[src/rtl/rvfi_order_buffer_pkg.sv]
// Shared types for the RVFI order buffer: the retirement record layout
// carried from writeback to the RVFI channel, plus ring-index helpers.
package rvfi_order_buffer_pkg;

  localparam int RVFI_XLEN = 32;

  typedef struct packed {
    logic [31:0]          insn;
    logic                 trap;
    logic [4:0]           rs1_addr;
    logic [4:0]           rs2_addr;
    logic [RVFI_XLEN-1:0] rs1_rdata;
    logic [RVFI_XLEN-1:0] rs2_rdata;
    logic [4:0]           rd_addr;
    logic [RVFI_XLEN-1:0] rd_wdata;
    logic [RVFI_XLEN-1:0] pc_rdata;
    logic [RVFI_XLEN-1:0] pc_wdata;
  } rvfi_rec_t;

  localparam int REC_W = $bits(rvfi_rec_t);

  // Distance of a slot from the head slot, modulo a power-of-two ring size.
  function automatic int unsigned slot_offset(int unsigned tag, int unsigned head,
                                              int unsigned depth);
    return (tag - head) & (depth - 1);
  endfunction

  function automatic logic slot_in_window(int unsigned tag, int unsigned head,
                                          int unsigned count, int unsigned depth);
    return slot_offset(tag, head, depth) < count;
  endfunction

endpackage

[src/rtl/rvfi_order_buffer_mem.sv]
// Record storage for the order buffer: one synchronous write port fed by
// writeback and one combinational read port addressed by the head slot.
module rvfi_order_buffer_mem
  import rvfi_order_buffer_pkg::*;
#(
  parameter int DEPTH = 8,
  localparam int IDXW = $clog2(DEPTH)
) (
  input  logic            clock,
  input  logic            we,
  input  logic [IDXW-1:0] waddr,
  input  rvfi_rec_t       wdata,
  input  logic [IDXW-1:0] raddr,
  output rvfi_rec_t       rdata
);

  rvfi_rec_t mem [DEPTH];

  always_ff @(posedge clock) begin
    if (we) mem[waddr] <= wdata;
  end

  assign rdata = mem[raddr];

endmodule

[src/rtl/rvfi_order_buffer.sv]
// Reorders out-of-order writeback records into program order on one RVFI channel.
// Define RVFI_ORDER_BUFFER_X0_EN to force x0 read/write data to zero at emit.
module rvfi_order_buffer
  import rvfi_order_buffer_pkg::*;
#(
  parameter int XLEN  = RVFI_XLEN,
  parameter int DEPTH = 8,
  localparam int IDXW = $clog2(DEPTH)
) (
  input  logic             clock,
  input  logic             resetn,
  input  logic             flush,
  input  logic             alloc_valid,
  output logic             alloc_ready,
  output logic [IDXW-1:0]  alloc_tag,
  input  logic             wb_valid,
  input  logic [IDXW-1:0]  wb_tag,
  input  logic [REC_W-1:0] wb_rec,
  output logic             rvfi_valid,
  output logic [63:0]      rvfi_order,
  output logic [31:0]      rvfi_insn,
  output logic             rvfi_trap,
  output logic [4:0]       rvfi_rs1_addr,
  output logic [4:0]       rvfi_rs2_addr,
  output logic [XLEN-1:0]  rvfi_rs1_rdata,
  output logic [XLEN-1:0]  rvfi_rs2_rdata,
  output logic [4:0]       rvfi_rd_addr,
  output logic [XLEN-1:0]  rvfi_rd_wdata,
  output logic [XLEN-1:0]  rvfi_pc_rdata,
  output logic [XLEN-1:0]  rvfi_pc_wdata,
  output logic             err_sticky
);

  logic [IDXW:0]    head, tail, count;
  logic [IDXW-1:0]  head_idx;
  logic [DEPTH-1:0] done, done_next;
  logic [63:0]      order_cnt;
  logic             alloc_fire, wb_hit, wb_ok, wb_err, emit;
  rvfi_rec_t        wb_data, head_rec, emit_rec, out_rec;

  assign wb_data  = wb_rec;
  assign count    = tail - head;
  assign head_idx = head[IDXW-1:0];

  // Gated by resetn so the port reads 0 while the buffer is held in reset.
  assign alloc_ready = resetn && (count < (IDXW+1)'(DEPTH)) && !flush;
  assign alloc_tag   = tail[IDXW-1:0];
  assign alloc_fire  = alloc_valid && alloc_ready;

  assign wb_hit = slot_in_window(32'(wb_tag), 32'(head_idx), 32'(count), 32'(DEPTH))
                  && !done[wb_tag];
  assign wb_ok  = wb_valid && !flush && wb_hit;
  assign wb_err = wb_valid && !flush && !wb_hit;
  assign emit   = (count != '0) && done[head_idx] && !flush;

  rvfi_order_buffer_mem #(.DEPTH(DEPTH)) u_mem (
    .clock (clock),
    .we    (wb_ok),
    .waddr (wb_tag),
    .wdata (wb_data),
    .raddr (head_idx),
    .rdata (head_rec)
  );

  // The three slot updates never target the same index in one cycle.
  always_comb begin
    done_next = done;
    if (alloc_fire) done_next[alloc_tag] = 1'b0;
    if (wb_ok)      done_next[wb_tag]    = 1'b1;
    if (emit)       done_next[head_idx]  = 1'b0;
  end

  always_comb begin
    emit_rec = head_rec;
`ifdef RVFI_ORDER_BUFFER_X0_EN
    if (head_rec.rd_addr == 5'd0)  emit_rec.rd_wdata  = '0;
    if (head_rec.rs1_addr == 5'd0) emit_rec.rs1_rdata = '0;
    if (head_rec.rs2_addr == 5'd0) emit_rec.rs2_rdata = '0;
`endif
  end

  always_ff @(posedge clock or negedge resetn) begin
    if (!resetn) begin
      head      <= '0;
      tail      <= '0;
      done      <= '0;
      order_cnt <= '0;
    end else if (flush) begin
      head <= tail;
      done <= '0;
    end else begin
      if (alloc_fire) tail <= tail + 1'b1;
      if (emit) begin
        head      <= head + 1'b1;
        order_cnt <= order_cnt + 64'd1;
      end
      done <= done_next;
    end
  end

  // Output fields hold their last emitted record while rvfi_valid is low.
  always_ff @(posedge clock or negedge resetn) begin
    if (!resetn) begin
      rvfi_valid <= 1'b0;
      rvfi_order <= '0;
      out_rec    <= '0;
      err_sticky <= 1'b0;
    end else begin
      rvfi_valid <= emit;
      if (emit) begin
        out_rec    <= emit_rec;
        rvfi_order <= order_cnt;
      end
      if (wb_err) err_sticky <= 1'b1;
    end
  end

  assign rvfi_insn      = out_rec.insn;
  assign rvfi_trap      = out_rec.trap;
  assign rvfi_rs1_addr  = out_rec.rs1_addr;
  assign rvfi_rs2_addr  = out_rec.rs2_addr;
  assign rvfi_rs1_rdata = out_rec.rs1_rdata;
  assign rvfi_rs2_rdata = out_rec.rs2_rdata;
  assign rvfi_rd_addr   = out_rec.rd_addr;
  assign rvfi_rd_wdata  = out_rec.rd_wdata;
  assign rvfi_pc_rdata  = out_rec.pc_rdata;
  assign rvfi_pc_wdata  = out_rec.pc_wdata;

endmodule

[config.mk]
export PLATFORM = ihp-sg13g2
export DESIGN_NAME = rvfi_order_buffer
export DESIGN_NICKNAME = d
export VERILOG_FILES = /design/src/rtl/rvfi_order_buffer_pkg.sv /design/src/rtl/rvfi_order_buffer_mem.sv /design/src/rtl/rvfi_order_buffer.sv
export SDC_FILE = /design/constraint.sdc
export NUM_CORES = 2
export LEC_CHECK = 0
export ABC_AREA = 0
export BUFFER_PORTS_ARGS = -buffer_cell sg13g2_buf_2
export CAP_MARGIN = 5
export CORE_MARGIN = 17
export CORE_UTILIZATION = 55
export DETAILED_ROUTE_END_ITERATION = 10
export GPL_TIMING_DRIVEN = 0
export PLACE_DENSITY = 0.76
export SYNTH_ARGS = -nofsm -noshare
export SYNTH_HDL_FRONTEND = slang
export SYNTH_SLANG_ARGS = --single-unit
[constraint.sdc]
create_clock -name clock -period 2.5 [get_ports clock]
set_clock_uncertainty 0.1 [all_clocks]
set_input_delay 0.25 -clock clock [delete_from_list [all_inputs] [get_ports clock]]
set_output_delay 0.25 -clock clock [all_outputs]
set_load 0.005 [all_outputs]
==> impl_metrics.env <==
export IMPL_period_minus_slack_ns=2.492
export IMPL_core_area_um2=285800
export IMPL_relSlewSlack_pct=67.32
export IMPL_cts_path_max_buffers=4
export IMPL_num_fill_cells=11960
export IMPL_hold_viol=0
export IMPL_worst_slack_ns=0.007973
export IMPL_vias=61010
export IMPL_grt_pass1_wl_um=586500
export IMPL_yosysTopAreaCell="dfrbpq_1"
export IMPL_dp_slack_ns=-0.8050
export IMPL_setup_viol=0
export IMPL_drtIter0Drc=5302
export IMPL_cts_made_buffers=334
export IMPL_ctsRootBufferMaster="buf_16"
export IMPL_power_leakage_uw=7.275
export IMPL_ant_nets=0
export IMPL_grt_max_degree=17
export IMPL_dieArea_um2=325400
export IMPL_antenna_found_initial=22
export IMPL_dp_hpwl_um=322500
export IMPL_routed_via_density=6.773
export IMPL_cp_end_kind="flop"
export IMPL_io_pins=494
export IMPL_holdPathStages=4
export IMPL_grt_setup_unrepaired="true"
export IMPL_overflow=0
export IMPL_muxShareOfSynthArea_pct=22.29
export IMPL_synth_area_top_cells="dfrbpq_1 (62%), mux2_1 (22%), a22oi_1 (5.7%), buf_1 (2.0%), nand4_1 (1.6%)"
export IMPL_critPathKind="reg -> reg"
export IMPL_start_util_pct=55.39
export IMPL_ys_warn_count=1
export IMPL_r2r_start="head[1]"
export IMPL_yosysUniqueCellTypes=35
export IMPL_synth_compound_area_share_pct=6.050
export IMPL_cp_startpoint="head[1]"
export IMPL_syn_to_final_growth_pct=23.57
export IMPL_critPathArrivalTime_ns=2.68
export IMPL_groute_usage_overall_pct=16.43
export IMPL_clkSinkCount=2018
export IMPL_ff2ff_path_depth=11
export IMPL_violations="max-fanout violations"
export IMPL_hold_class="in -> reg"
export IMPL_cpPeakStageDelay_ns=0.65
export IMPL_ys_ff_latch=2018
export IMPL_h_tree_depth=6
export IMPL_drtPass1Iterations=5
export IMPL_synth_seq_area_share_pct=62.47
export IMPL_synthSimpleGateAreaFrac_pct=2.619
export IMPL_worst_path_stages=11
export IMPL_worst_endpoint_required_ns=2.69
export IMPL_cts_clk_slew_worst_paths_ns=0.03
export IMPL_grt_pass1_vias=61540
export IMPL_critPathLaunchType="flop"
export IMPL_cts_tree="built"
export IMPL_synth_xor_area_share_pct=0.6971
export IMPL_max_freq_mhz=401.3
export IMPL_worst_pin_slew_ns=0.8194
export IMPL_die_width_um=570.5
export IMPL_irDropWorstVdd_mv=13.09
export IMPL_crit_path_frequent_cell="buf_4"
export IMPL_timing_critical_path_buf_inv=4
export IMPL_crit_fanout=8
export IMPL_synth_top_area_share_pct=62.47
export IMPL_die_height_um=570.5
export IMPL_synth_comb_area_leader="multiplexers"
export IMPL_netlist_top_cells_count="dfrbpq_1 (2018), mux2_1 (1938), a22oi_1 (837)"
export IMPL_final_util_pct=68.45
export IMPL_routedWlPerCell_um=47.71
export IMPL_setup_tns_ns=0
export IMPL_synthesis_area_um2=158300
export IMPL_clk_latency_ns=0.46
export IMPL_wl_um=429700
export IMPL_drv_cap=0
export IMPL_place_gp_congestion=0.5006
export IMPL_drive_above_1_share_pct=12.46
export IMPL_p_per_area_nw_per_um2=609.7
export IMPL_nNetsFinal=9218
export IMPL_syn_avg_cell_area_um2=26.05
export IMPL_path_delay_family="simple AND/OR/NAND/NOR gates"
export IMPL_yosysMostFrequentCell="dfrbpq_1"
export IMPL_fin_crit_sh_pct=99.68
export IMPL_whs_ns=0.1589
export IMPL_crit_chain="buf_8, buf_4, buf_4, nor2b_2, a22oi_1, a21o_1, nand2_2, nand4_1, buf_4, nor4_2, xor2_1"
export IMPL_tapCellCount=0
export IMPL_drv_fanout=1
export IMPL_ys_flop_type="dfrbpq_1"
export IMPL_slew_viol_final=0
export IMPL_syn_inst=6076
export IMPL_drc=0
export IMPL_port_buffers=280
export IMPL_worstHoldStart="wb_valid"
export IMPL_num_rows=141
export IMPL_status="finished, violations left"
export IMPL_cp_slowest_cell="nor4_2"
[final timing paths]
path                                    end  slack [ns]
min in group asynchronous  rvfi_rd_wdata[0]        0.41
hold reg to reg               order_cnt[29]        0.19
setup reg to reg              order_cnt[63]       0.008
hold / removal                   err_sticky        0.16
max in group asynchronous     order_cnt[13]        0.52
setup / recovery              order_cnt[63]       0.008
[metrics by stage]
step / cells / instance area [um2] / total power (uW)
after floorplan: 7739 / 170400 / 78040
after global placement: 8019 / 172900 / 86550
after detailed placement: 8460 / 176100 / 88600
after CTS: 9008 / 195300 / 118500
after global routing: 9007 / 195600 / 122400
final: 9007 / 195600 / 119300
[final cells by class]
class / count / area, um2 / area share [%]
plain buffers: 711 / 9112 / 4.658
diodes: 3 / 16.33 / 0.008349
repair buffers: 951 / 9907 / 5.065
multi-input cells: 3306 / 50180 / 25.66
clock buffers: 338 / 15330 / 7.838
flip-flops and latches: 2018 / 98880 / 50.55
inverters: 16 / 90.72 / 0.04638
tie cells: 1664 / 12080 / 6.174
[state kept, by name (all words and copies together) (netlist names), 4 cells and up]
register        flops
tail                4
rvfi_rd_wdata      32
order_cnt          64
rvfi_rd_addr        5
done                8
head                4
rvfi_rs1_addr       5
rvfi_insn          32
rvfi_order         64
rvfi_rs1_rdata     32
rvfi_rs2_rdata     32
u_mem.mem        1664
rvfi_pc_rdata      32
rvfi_pc_wdata      32
rvfi_rs2_addr       5
[cells by family after synthesis]
family,after synthesis
simple gates,407
compound gates,882
other cells,1
buf+inv,751
mux,1941
xor+xnor,76
flops,2018
[power breakdown]
group	switching (uW)	internal [uW]	total [uW]
combinational	12200	10800	23000
sequential	4760	61800	66500
clock	10100	19700	29700
total	27000	92200	119000
[worst min-delay path: stages]
cell and delay [ns]:
buf_2 0.06, nand2b_1 0.07, a21oi_1 0.14, or2_1 0.14
[metal layers]
metal	global-route usage, %	vias to the layer above	routed length [um]
Metal4	1.760	98	30790
Metal2	38.30	29820	204600
Metal1	-	28250	-
Metal5	0.05759	-	1249
Metal3	26.77	2834	193100
[repair_timing]
item,4_1_cts,5_1_grt
endpoints found under the setup margin,1522,1273
hold buffers,209,0
hold endpoints to repair,1668,0
pin swaps,15,26
setup buffers,6,16
gates resized for setup,159,109
[placed cells by master, fill, tap and decap left out, types with 7 or more instances in the layout]
cell type / netlist / layout
buf_4: 65 / 101
buf_16: 52 / 391
mux2_1: 1938 / 1938
a21oi_1: 8 / 8
and2_1: 13 / 13
nand2b_1: 7 / 7
tiehi: 1 / 1664
and4_1: 9 / 9
inv_1: 16 / 14
o21ai_1: 19 / 19
nor4_1: 10 / 7
buf_2: 97 / 516
dfrbpq_1: 2018 / 2007
xnor2_1: 59 / 59
buf_1: 445 / 699
xor2_1: 17 / 17
nand2_1: 40 / 37
nand3_1: 38 / 38
dlygate4sd3_1: 0 / 209
nor2_1: 21 / 21
a21o_1: 7 / 7
a22oi_1: 837 / 837
nand4_1: 234 / 234
a221oi_1: 11 / 11
dfrbpq_2: 0 / 11
nor3_1: 10 / 10
buf_8: 76 / 84
No activity file was read; power rests on OpenSTA's default activity.
